File: config.mk
export PLATFORM = asap7
export DESIGN_NAME = serial_addsub
export DESIGN_NICKNAME = d
export VERILOG_FILES = /design/src/rtl/serial_addsub.sv
export SDC_FILE = /design/constraint.sdc
export NUM_CORES = 1
export LEC_CHECK = 0
export ABC_AREA = 1
export ABC_CLOCK_PERIOD_IN_PS = 170
export BUFFER_PORTS_ARGS = -buffer_cell BUFx2_ASAP7_75t_R
export CORE_ASPECT_RATIO = 1.2
export CORE_MARGIN = 0.5
export CORE_UTILIZATION = 45
export CORNER = TC
export CTS_CLUSTER_SIZE = 30
export DETAILED_ROUTE_END_ITERATION = 7
export PLACE_DENSITY_LB_ADDON = 0.25
export SYNTH_ARGS = -nofsm -noshare
export SYNTH_HDL_FRONTEND = slang
export SYNTH_SLANG_ARGS = --single-unit
File: constraint.sdc
# times in ps, capacitances in fF
create_clock -name clk -period 170 [get_ports clk]
set_input_delay 8.5 -clock clk [delete_from_list [all_inputs] [get_ports clk]]
set_output_delay 8.5 -clock clk [all_outputs]
set_load 0.5 [all_outputs]
File: src/rtl/serial_addsub.sv
// Bit-serial two's-complement adder/subtractor.
// One full-adder slice is reused over WIDTH cycles; the result word is rebuilt
// LSB first in a shift register and published with the overflow flags on completion.
module serial_addsub #(
    parameter int unsigned WIDTH = 4
) (
    input  logic             clk,
    input  logic             rst,
    input  logic             START,
    input  logic [WIDTH-1:0] A,
    input  logic [WIDTH-1:0] B,
    input  logic             MODE,
    output logic [WIDTH-1:0] S,
    output logic             OVU,
    output logic             OVS,
    output logic             BUSY,
    output logic             DONE
);

    localparam int unsigned    CntW    = $clog2(WIDTH);
    localparam logic [CntW-1:0] LastCnt = CntW'(WIDTH - 1);

    typedef enum logic [1:0] {
        StIdle,
        StRun,
        StFin
    } state_e;

    state_e state_q, state_d;

    logic [WIDTH-1:0] opa_q, opa_d;
    logic [WIDTH-1:0] opb_q, opb_d;
    logic [WIDTH-1:0] res_q, res_d;
    logic [WIDTH-1:0] s_q, s_d;
    logic [CntW-1:0]  cnt_q, cnt_d;
    logic             mode_q, mode_d;
    logic             carry_q, carry_d;
    logic             ovu_q, ovu_d;
    logic             ovs_q, ovs_d;

    logic             sum_bit;
    logic             carry_nxt;
    logic             accept;
    logic             last_bit;

    assign accept    = (state_q == StIdle) && START;
    assign last_bit  = (state_q == StRun) && (cnt_q == LastCnt);
    assign sum_bit   = opa_q[0] ^ opb_q[0] ^ carry_q;
    assign carry_nxt = (opa_q[0] & opb_q[0]) | (opa_q[0] & carry_q) | (opb_q[0] & carry_q);

    // State register.
    always_ff @(posedge clk or posedge rst) begin
        if (rst) begin
            state_q <= StIdle;
        end else begin
            state_q <= state_d;
        end
    end

    // Next-state logic: FIN always returns to IDLE, so START is never queued.
    always_comb begin
        state_d = state_q;
        case (state_q)
            StIdle:  if (START) state_d = StRun;
            StRun:   if (cnt_q == LastCnt) state_d = StFin;
            StFin:   state_d = StIdle;
            default: state_d = StIdle;
        endcase
    end

    // Status outputs decoded from the current state.
    always_comb begin
        BUSY = (state_q == StRun);
        DONE = (state_q == StFin);
    end

    // Datapath next-state: operand capture, one slice per cycle, result publish on last bit.
    always_comb begin
        opa_d   = opa_q;
        opb_d   = opb_q;
        res_d   = res_q;
        s_d     = s_q;
        cnt_d   = cnt_q;
        mode_d  = mode_q;
        carry_d = carry_q;
        ovu_d   = ovu_q;
        ovs_d   = ovs_q;

        if (accept) begin
            // Subtraction is A + ~B + 1: invert B and seed the carry with MODE.
            opa_d   = A;
            opb_d   = MODE ? ~B : B;
            mode_d  = MODE;
            carry_d = MODE;
            cnt_d   = '0;
            res_d   = '0;
        end else if (state_q == StRun) begin
            res_d   = {sum_bit, res_q[WIDTH-1:1]};
            opa_d   = opa_q >> 1;
            opb_d   = opb_q >> 1;
            carry_d = carry_nxt;
            if (!last_bit) begin
                cnt_d = cnt_q + 1'b1;
            end
            if (last_bit) begin
                s_d   = {sum_bit, res_q[WIDTH-1:1]};
                // For subtract the carry-out is the inverse of the borrow.
                ovu_d = carry_nxt ^ mode_q;
                // carry_q is the carry into the MSB at this point.
                ovs_d = carry_q ^ carry_nxt;
            end
        end
    end

    // Datapath registers.
    always_ff @(posedge clk or posedge rst) begin
        if (rst) begin
            opa_q   <= '0;
            opb_q   <= '0;
            res_q   <= '0;
            s_q     <= '0;
            cnt_q   <= '0;
            mode_q  <= 1'b0;
            carry_q <= 1'b0;
            ovu_q   <= 1'b0;
            ovs_q   <= 1'b0;
        end else begin
            opa_q   <= opa_d;
            opb_q   <= opb_d;
            res_q   <= res_d;
            s_q     <= s_d;
            cnt_q   <= cnt_d;
            mode_q  <= mode_d;
            carry_q <= carry_d;
            ovu_q   <= ovu_d;
            ovs_q   <= ovs_d;
        end
    end

    assign S   = s_q;
    assign OVU = ovu_q;
    assign OVS = ovs_q;

endmodule
# Yosys cells after proc, flatten, opt, wreduce, memory -nomap -nowiden
# Index checks and enable logic that the tools add are counted.
# word_totals
reg_bits	24
in_bits	12
out_inout_bits	8
elab_cells	50
# op_classes
add_sub_neg	1
eq_ne	6
muxes	15
n_bitwise	11
n_reduce_logical	7
# ops
operator	count
$mux W4	7
$mux W2	5
$eq A2 B2 Y1 const B	2
$ne A2 B2 Y1 const B	2
$not A4 Y4	1
$pmux W2 S2	1
$reduce_and A2 Y1	2
$xor A1 B1 Y1	4
$and A1 B1 Y1	3
$reduce_and A3 Y1	1
$add A2 B1 Y2 const B	1
$eq A2 B1 Y1 const B	1
$logic_and A1 B1 Y1	2
$logic_not A2 Y1	1
$mux W1	2
$ne A2 B1 Y1 const B	1
$or A1 B1 Y1	2
$reduce_bool A2 Y1	1
$not A1 Y1	1

# Longest topological paths before layout
# Gate-level depths: netlist (run 1).
# logic_depth
ltp_word	5
ltp_mapped	7
depth_no_buf	5

# Worst setup path after synthesis (run 1)
# OpenSTA, ideal clock, no wires.
# synth_path
path_type	reg-to-reg
start	register state_q[1]
end	register s_q[3], in the netlist S[3]
setup_time_ps	24.1
arrival_time_ps	172.5
required_time_ps	145.9
slack_ps	-26.6
path_stages_with_launch	8
n_path_buf	2
period_less_slack_ps	196.6
cell_sequence	DFFASRHQNx1 > BUFx6f > INVx3 > NOR2x2 > NAND2x2 > BUFx12f > NAND2x2 > OAI21x1
# synth_between
elab_chain_cells	4
# synth_rtl
item	line_no	text
start, declared	29	state_e state_q, state_d;
start signal, assigned	54	state_q <= StIdle;
start signal, assigned	56	state_q <= state_d;
$logic_not A2 Y1	46	assign accept = (state_q == StIdle) && START;
$logic_and A1 B1 Y1	46	
$not A1 Y1 (no source line)	n/a	
$reduce_and A3 Y1 (no source line) *	n/a	
end signal, assigned	121	s_q <= '0;
end signal, assigned	131	s_q <= s_d;
end, declared	34	logic [WIDTH-1:0] s_q, s_d;
# Mark *: on every way between the ends. The rest lies on a longest branch, timed or not.
# A chain may end at the register's enable or synchronous reset.

# Final worst setup path (run 1)
# layout_path
start	register state_q[1]
end	register carry_q
# layout_between
elab_chain_cells	3
# layout_rtl
item	line_no	text
$logic_not A2 Y1	46	
$logic_and A1 B1 Y1	46	
$mux W1 / $reduce_bool A2 Y1 (equally long branches)	n/a	
end signal, assigned	134	carry_q <= carry_d;
end, declared	37	logic carry_q, carry_d;
# Several ways; a longest one is shown, not always the timed one.

==> results of run 1 <==
timing repair:
action | in CTS | in global routing
pin swaps | 18 | 5
setup buffers | 8 | 0
hold buffers | 17 | 1
gates resized for setup | 9 | 3
endpoints found under the hold margin | 34 | 1
setup endpoints to repair | 25 | 26
cloned | 2 | 0
layer usage:
layer / GRT usage (%) / vias up / share of wire, %
M3: 19.90 / 36 / 61
M1: - / 512 / -
M6: 0 / 0 / 0
M2: 14.67 / 691 / 33
M4: 1.930 / 11 / 4.7
M7: 0 / - / 0
M5: 1.903 / 0 / 1.6
flip-flops by register name, indices dropped and copies added (netlist names):
| register | flops |
|---|---|
| S | 4 |
| cnt_q | 2 |
| state_q | 2 |
| res_q | 3 |
| carry_q | 1 |
| opb_q | 4 |
| OVS | 1 |
| OVU | 1 |
| mode_q | 1 |
| opa_q | 4 |
metrics by stage:
stage | setup slack [ps] | total power, mW | hold slack (ps) | cell area (um^2)
2_1_floorplan | -24.17 | 0.7260 | 12.99 | 20.30
3_3_place_gp | -41.04 | 0.8114 | 30.88 | 23.87
3_5_place_dp | -44.77 | 0.8198 | 32.42 | 23.87
4_1_cts | -37.79 | 0.9897 | 0.008937 | 26.71
5_1_grt | -43.80 | 1.030 | 5.666 | 26.91
6_report | -38.73 | 0.9940 | 6.124 | 26.91
cells in the mapped netlist (all sizes together):
master      n
DFFASRHQN  23
AND3        1
TIEHI       1
INV        25
BUF         5
NAND2      26
AO22        3
NOR2        7
AOI21       2
XNOR2       1
OAI22       2
XOR2        5
OR3         2
NAND3       7
FA          1
OAI21      10
NOR3        1
final timing paths:
check / from / end / depth (start not counted) / slack, ps
worst min register to register: res_q[3] / S[2] / 1 / 53
worst min-delay path: A[3] / opa_q[3] / 5 / 6
worst max register to register: state_q[1] / carry_q / 5 / -39
max in group asynchronous: rst / opa_q[1] / 5 / 126
worst max-delay path: state_q[1] / carry_q / 5 / -39
min in group asynchronous: rst / OVU / 5 / 14
worst max-delay path, stage by stage (launching register included):
cell,delay [ps]
DFFASRHQNx1,81
BUFx3,35
OAI21x1,19
BUFx6f,31
NAND2x2,11
NAND3x1,12
report_power, final:
group	internal [mW]	switching, mW	leakage [nW]
Sequential	0.246	0.0494	3.74
Combinational	0.297	0.328	14.3
Clock	0.0241	0.0490	0.273
Total	0.568	0.426	18.3
area by class of cell:
type	count	area, um^2	share of cell area (%)
multi-input cells	70	8.967	33.32
flip-flops and latches	23	8.719	32.39
repair buffers	61	5.234	19.45
well taps	52	1.516	5.634
inverters	25	1.181	4.388
tie cells	23	1.006	3.738
clock buffers	4	0.2916	1.083
cell families (layout without fill, tap and decap cells):
logic type	count (synthesis)	in the layout	share of synthesized area, %
other	1	23	0.2326
AOI/OAI and AO/OA	17	17	11.09
and+or+nand+nor	44	46	25.74
DFF	23	23	46.36
buffers and inverters	30	90	10.39
xor gates and xnor gates	6	6	5.116
adders and majority gates	1	1	1.085
==> qor.txt, run 1 <==
Half-perimeter wire length after placement -> 219 um
Final Core Density -> 65.74%
Critical Path AT -> 239 ps
Setup-failing EPs final -> 25
Fin crit share -> 122.8%
Max rail drop VDD -> 0.01398 V
Synth warn -> 1
# DRC -> 0
FMAX -> 4791 MHz
Final hold vios -> 0
CP endpoint kind -> register
Clk sinks -> 23
CP Data Required Time -> 200 ps
H-tree levels -> 1
M3 routed WL -> 193 um
First-pass GRT wire length -> 579 um
Final critical-path required period -> 208.7 ps
Setup Skew -> 4.448 ps
Worst-path clk slew -> 40 ps
Synth top area cells -> DFFASRHQNx1 46%, NAND2x1 9.8%, OAI21x1 6.2%, NAND3x1 6.0%, INVx1 5.3%
Root Buffer -> BUFx2
Core box area -> 40.94 um^2
Status -> finished with violations
Initial DRC count -> 28
Layout cell share with drive strength beyond 1 -> 45.15%
Vias -> 1250
Routed vias/inst -> 4.845
Final Non-Filler Cells -> 258
Max transition margin -> 75.99%
Full die area -> 55.77 um^2
Clock tree buffer depth -> 2
Drt wl/cell -> 1.236 um
RSZ-0062 raised after global routing -> true
Nets@finish -> 220
Setup ws final -> -38.73 ps
Gr usage total -> 8.069%
Slew Viols, Final -> 0
CTS tree -> done
Count of cell types in the netlist -> 23
# fillers -> 230
Drt total wl -> 319 um
Cell taking the most area after synthesis -> DFFASRHQNx1
Row count -> 26
WL M4 -> 15 um
Critical path class -> register to register
First drt pass iteration count -> 2
I/O pins -> 20
Placed cell count -> 226
Clk Latency, worst-skew pair -> 49 ps
Vias in the first global route -> 1403
Failing checks -> negative setup slack
Overflow after GRT -> 0
Commonest non-fill, non-tap cells in the layout -> 39 x BUFx2, 23 x DFFASRHQNx1, 23 x TIEHIx1
Final RePlAce weighted congestion -> 0.4829
Initial Util -> 45.94%
Worst Tran Pin Value -> 76.82 ps
Chip Height -> 8.081 um
M2 WL -> 105 um
Area delta synth->final -> 43.10%
Max_cap viols -> 0
Syn Area/Cell -> 0.1542 um^2
Seq/Total Area, Yosys -> 46.36%
Syn Inst Count -> 122
Pwr/cell area -> 36930 nW/um^2
Setup TNS -> -764.7 ps
Netlist Area Pre-Place -> 18.81 um^2
Seq cells post-synth -> 23
Maximum fanout along the worst path -> 7
Hold WC Path Type -> input pin to register
N_diodes -> 0
Largest net degree at the start of global routing -> 24
Most common cell after layout, fill and taps aside -> BUFx2
Critical Path Start Type -> register
Leak -> 18.31 nW
PortBufs -> 19
Remaining antenna violation count after routing -> 0
Die width -> 6.901 um
Synth top area share -> 46.36%
CTS buffer count -> 3
Power figures use the tool's default switching activity.
==> run 2, diff against run 1 <==
--- a/config.mk
+++ b/config.mk
@@ -6,7 +6,7 @@
 export NUM_CORES = 1
 export LEC_CHECK = 0
 export ABC_AREA = 1
-export ABC_CLOCK_PERIOD_IN_PS = 170
+export ABC_CLOCK_PERIOD_IN_PS = 250
 export BUFFER_PORTS_ARGS = -buffer_cell BUFx2_ASAP7_75t_R
 export CORE_ASPECT_RATIO = 1.2
 export CORE_MARGIN = 0.5
==> constraint.sdc (replaced) <==
# times in ps, capacitances in fF
create_clock -name clk -period 250 [get_ports clk]
set_input_delay 12.5 -clock clk [delete_from_list [all_inputs] [get_ports clk]]
set_output_delay 12.5 -clock clk [all_outputs]
set_load 0.5 [all_outputs]
==> qor.txt, run 2 (synthesis gave the netlist of run 1 again) <==
Status -> finished clean
Clk Latency, worst-skew pair -> 50 ps
Max_cap viols -> 0
Seq pwr share -> 36.4%
Critical path class -> register to output port
Vias -> 1143
Critical Path Start Type -> register
Critical Path AT -> 225 ps
Vias in the first global route -> 1152
N_diodes -> 0
Clock power frac -> 9.0%
Most common cell after layout, fill and taps aside -> BUFx2
Initial Util -> 45.94%
Drt total wl -> 277 um
I/O pins -> 20
Slew Viols, Final -> 0
Maximum fanout along the worst path -> 11
Max transition margin -> 40.66%
Setup-failing EPs final -> 0
Sw frac -> 44.70%
Max rail drop VDD -> 0.01006 V
CTS buffer count -> 3
CP endpoint kind -> output port
Initial DRC count -> 14
Clock tree buffer depth -> 2
Hold WC Path Type -> input pin to register
Switching power -> 0.2440 mW
Largest net degree at the start of global routing -> 24
# DRC -> 0
CP Data Required Time -> 238 ps
Clk sinks -> 23
Setup Skew -> 5.609 ps
Fin crit share -> 95.13%
Nets@finish -> 193
Post-CTS Resized -> 0
Worst Tran Pin Value -> 189.9 ps
PortBufs -> 19
Setup TNS -> 0 ps
Worst-path clk slew -> 42 ps
RSZ-0062 raised after global routing -> false
Final hold vios -> 0
Commonest non-fill, non-tap cells in the layout -> 35 x BUFx2, 23 x DFFASRHQNx1, 23 x TIEHIx1, 23 x INVx1, 21 x NAND2x1
Leak -> 13.55 nW
First drt pass iteration count -> 2
H-tree levels -> 1
Core box area -> 40.94 um^2
Overflow after GRT -> 0
Routed vias/inst -> 4.948
Half-perimeter wire length after placement -> 210.8 um
Final critical-path required period -> 237.8 ps
Die width -> 6.901 um
FMAX -> 4205 MHz
Final RePlAce weighted congestion -> 0.4806
Combinational power share -> 54.6%
Drt wl/cell -> 1.199 um
Full die area -> 55.77 um^2
First-pass GRT wire length -> 495 um
Gr usage total -> 6.930%
Root Buffer -> BUFx2
Pwr/cell area -> 23270 nW/um^2
Layout cell share with drive strength beyond 1 -> 30.73%
Cell internal pwr -> 0.3019 mW
Chip Height -> 8.081 um
Row count -> 26
CTS tree -> done
Remaining antenna violation count after routing -> 0
Final Core Density -> 57.30%
Area delta synth->final -> 24.73%
==> run 2: through the flow <==
stage	total power, mW	area, um^2	cells	hold slack, ps	setup WS (ps)
finish	0.5459	23.46	231	1.588	12.18
global route	0.5713	23.46	231	0.6860	3.018
CTS	0.5475	23.37	230	0.5588	4.912
detailed placement	0.4930	22.03	212	35.19	15.51
global placement	0.4861	22.03	212	34.92	23.66
floorplan	0.4720	19.77	144	16.99	53.40
==> run 2: timing repair <==
item                                    4_1_cts  5_1_grt
hold endpoints to repair                      8        0
endpoints found under the setup margin        1        1
hold buffers                                 13        0
setup buffers                                 1        1
==> run 2: power groups by stage <==
stage               Sequential [mW]  Clock [mW]  Combinational [mW]
floorplan                     0.199           0               0.273
global placement              0.206           0               0.280
detailed placement            0.207           0               0.286
CTS                           0.200      0.0507               0.297
global route                  0.202      0.0530               0.316
finish                        0.199      0.0490               0.298
==> run 2: area by class of cell <==
type	count	area, um^2
Clock buffer	3	0.2187
Clock inverter	1	0.08748
Fill cell	206	17.48
Inverter	25	1.137
Multi-Input combinational cell	68	8.092
Sequential cell	23	8.719
Tap cell	52	1.516
Tie cell	23	1.006
Timing Repair Buffer	36	2.683
==> run 2: final timing paths <==
kind                       startpoint  endpoint  slack [ps]  depth (start not counted)
max in group asynchronous         rst  cnt_q[1]         212                          2
min in group asynchronous         rst       OVU           4                          2
max reg2reg                state_q[0]  opb_q[3]          27                          5
min                              B[1]  opb_q[1]           2                          4
max                        state_q[0]      BUSY          12                          4
min reg2reg                  res_q[2]      S[1]          49                          1
==> run 2: critical path: stages (launching register included) <==
cell         delay (ps)
DFFASRHQNx1          69
BUFx3                32
NOR2x2               16
BUFx3                32
BUFx2                25
==> run 2: per-layer routing <==
metal	global-route usage (%)	share of wire (%)	wire length [um]	up-vias
M5	2.055	2.2	6	0
M3	15.49	57	158	45
M2	14.19	36	99	630
M4	1.707	4.3	12	12
M6	0	0	0	0
M7	0	0	0	-
M1	-	-	-	456
==> run 3, diff against run 2 <==
--- a/config.mk
+++ b/config.mk
@@ -12,6 +12,7 @@
 export CORE_MARGIN = 0.5
 export CORE_UTILIZATION = 45
 export CORNER = TC
+export CTS_BUF_LIST = BUFx8_ASAP7_75t_R
 export CTS_CLUSTER_SIZE = 30
 export DETAILED_ROUTE_END_ITERATION = 7
 export PLACE_DENSITY_LB_ADDON = 0.25
==> qor.txt, run 3 (synthesis gave the netlist of run 1 again) <==
CP Cell Sequence -> BUFx3, NOR2x2, BUFx3, BUFx2
Core box area -> 40.94 um^2
Place WS -> 15.51 ps
Setup ws final -> 16.68 ps
CP Data Required Time -> 238 ps
PortBufs -> 19
Drt wl/cell -> 1.225 um
Largest net degree at the start of global routing -> 24
Design Area, Final -> 23.09 um^2
Final critical-path required period -> 233.3 ps
Initial Util -> 45.94%
Min-delay src -> A[3]
Overflow after GRT -> 0
Slew Viols, Final -> 0
Routed vias/inst -> 4.914
Worst path slowest cell -> DFFASRHQNx1
Worst Tran Pin Value -> 190.2 ps
Max transition margin -> 40.55%
Clock tree buffer depth -> 2
Layout cell share with drive strength beyond 1 -> 27.06%
CTS buffer count -> 3
Setup TNS -> 0 ps
Final hold vios -> 0
Final Non-Filler Cells -> 222
Maximum fanout along the worst path -> 11
Placed cell count -> 212
H-tree levels -> 1
Final RePlAce weighted congestion -> 0.4806
Max stage delay on crit path -> 66 ps
DP Area -> 22.03 um^2
Full die area -> 55.77 um^2
Worst-path clk slew -> 17 ps
Drt total wl -> 272 um
Pwr/cell area -> 24740 nW/um^2
N_diodes -> 0
Nets@finish -> 184
Max rail drop VDD -> 0.01133 V
Hold WC Path Type -> input pin to register
Remaining antenna violation count after routing -> 0
Commonest non-fill, non-tap cells in the layout -> 24 x BUFx2, 23 x DFFASRHQNx1, 23 x TIEHIx1, 23 x INVx1, 21 x NAND2x1
Clk sinks -> 23
Vias in the first global route -> 1131
CTS tree -> done
Total design power -> 0.5714 mW
Reg2reg end -> S[1]
Worst Reg-to-Reg Cells -> 5
Status -> finished clean
Initial DRC count -> 15
Critical Path Most Common Cell -> BUFx3
Leak -> 13.41 nW
Critical Path AT -> 221 ps
Worst path depth -> 4
FMAX -> 4286 MHz
Critical Path Start Type -> register
R2R setup slack -> 36 ps
Worst r2r src -> state_q[0]
Crit path max-delay family -> buffers and inverters
WHS Endpoint -> opa_q[3]
Setup Skew -> 2.347 ps
I/O pins -> 20
Worst Path Buf+Inv -> 3
First drt pass iteration count -> 3
Fin crit share -> 93.33%
Post-CTS Resized -> 0
Root Buffer -> BUFx8
Die width -> 6.901 um
Row count -> 26
Max_cap viols -> 0
Most common cell after layout, fill and taps aside -> BUFx2
Hold Path Stages -> 4
# DRC -> 0
Chip Height -> 8.081 um
RSZ-0062 raised after global routing -> false
Clk Latency, worst-skew pair -> 46 ps
CP endpoint kind -> output port
Setup-failing EPs final -> 0
Area delta synth->final -> 22.79%
First-pass GRT wire length -> 484 um
Half-perimeter wire length after placement -> 210.8 um
Critical path class -> register to output port
Gr usage total -> 6.811%
Vias -> 1091
## run 3: cell types whose count changed in the layout (fill, tap and decap cells not counted), sizes merged
cell | before | now
BUF | 39 | 30
## run 3: timing repair
action,in CTS,in global routing
hold buffers,5,0
setup buffers,0,1
setup endpoints to repair,0,1
endpoints found under the hold margin,5,0
## run 3: layout make-up
cell class,instances,area (um^2)
tie,23,1.006
clock buffer,3,0.5249
sequential,23,8.719
clock inverter,1,0.08748
multi-input combinational,68,8.092
inverter,25,1.137
fill,211,17.85
timing repair buffer,27,2.012
tap,52,1.516
## run 3: worst max path at each step
stage / start / to / slack (ps)
after global routing: state_q[0] / BUSY / 10
after CTS: state_q[1] / BUSY / 0.2
after global placement: state_q[1] / S[0] / 24
after floorplan: state_q[1] / S[3] / 53
final: state_q[0] / BUSY / 17
after detailed placement: state_q[1] / S[1] / 16
## run 3: tightest hold or removal path, delay by kind of cell
family / cells / cell delay (ps)
compound gates: 1 / 9
buf+inv: 3 / 40
## run 3: metal layers
layer  wire length [um]  vias to the layer above  global-route usage [%]  share of wire, %
M1                    -                      438                       -                 -
M2                   99                      596                   14.41                36
M3                  151                       45                   14.70                56
M4                   13                       12                   1.856               4.8
M5                    6                        0                   2.055               2.2
M6                    0                        0                       0                 0
M7                    0                        -                       0                 0
## run 3: metrics by stage
stage                     util (%)  hold slack [ps]
after floorplan                  -            16.99
after global placement       53.81            34.92
after detailed placement     53.81            35.19
after CTS                    56.20           0.8927
after global routing         56.41            1.864
final                        56.41           0.8246
## run 3: where the power goes
| group | total, mW | internal (mW) | switching (mW) |
|---|---|---|---|
| logic | 0.291 | 0.115 | 0.176 |
| registers | 0.201 | 0.169 | 0.0317 |
| clock network | 0.0794 | 0.0430 | 0.0365 |
| total | 0.571 | 0.327 | 0.244 |
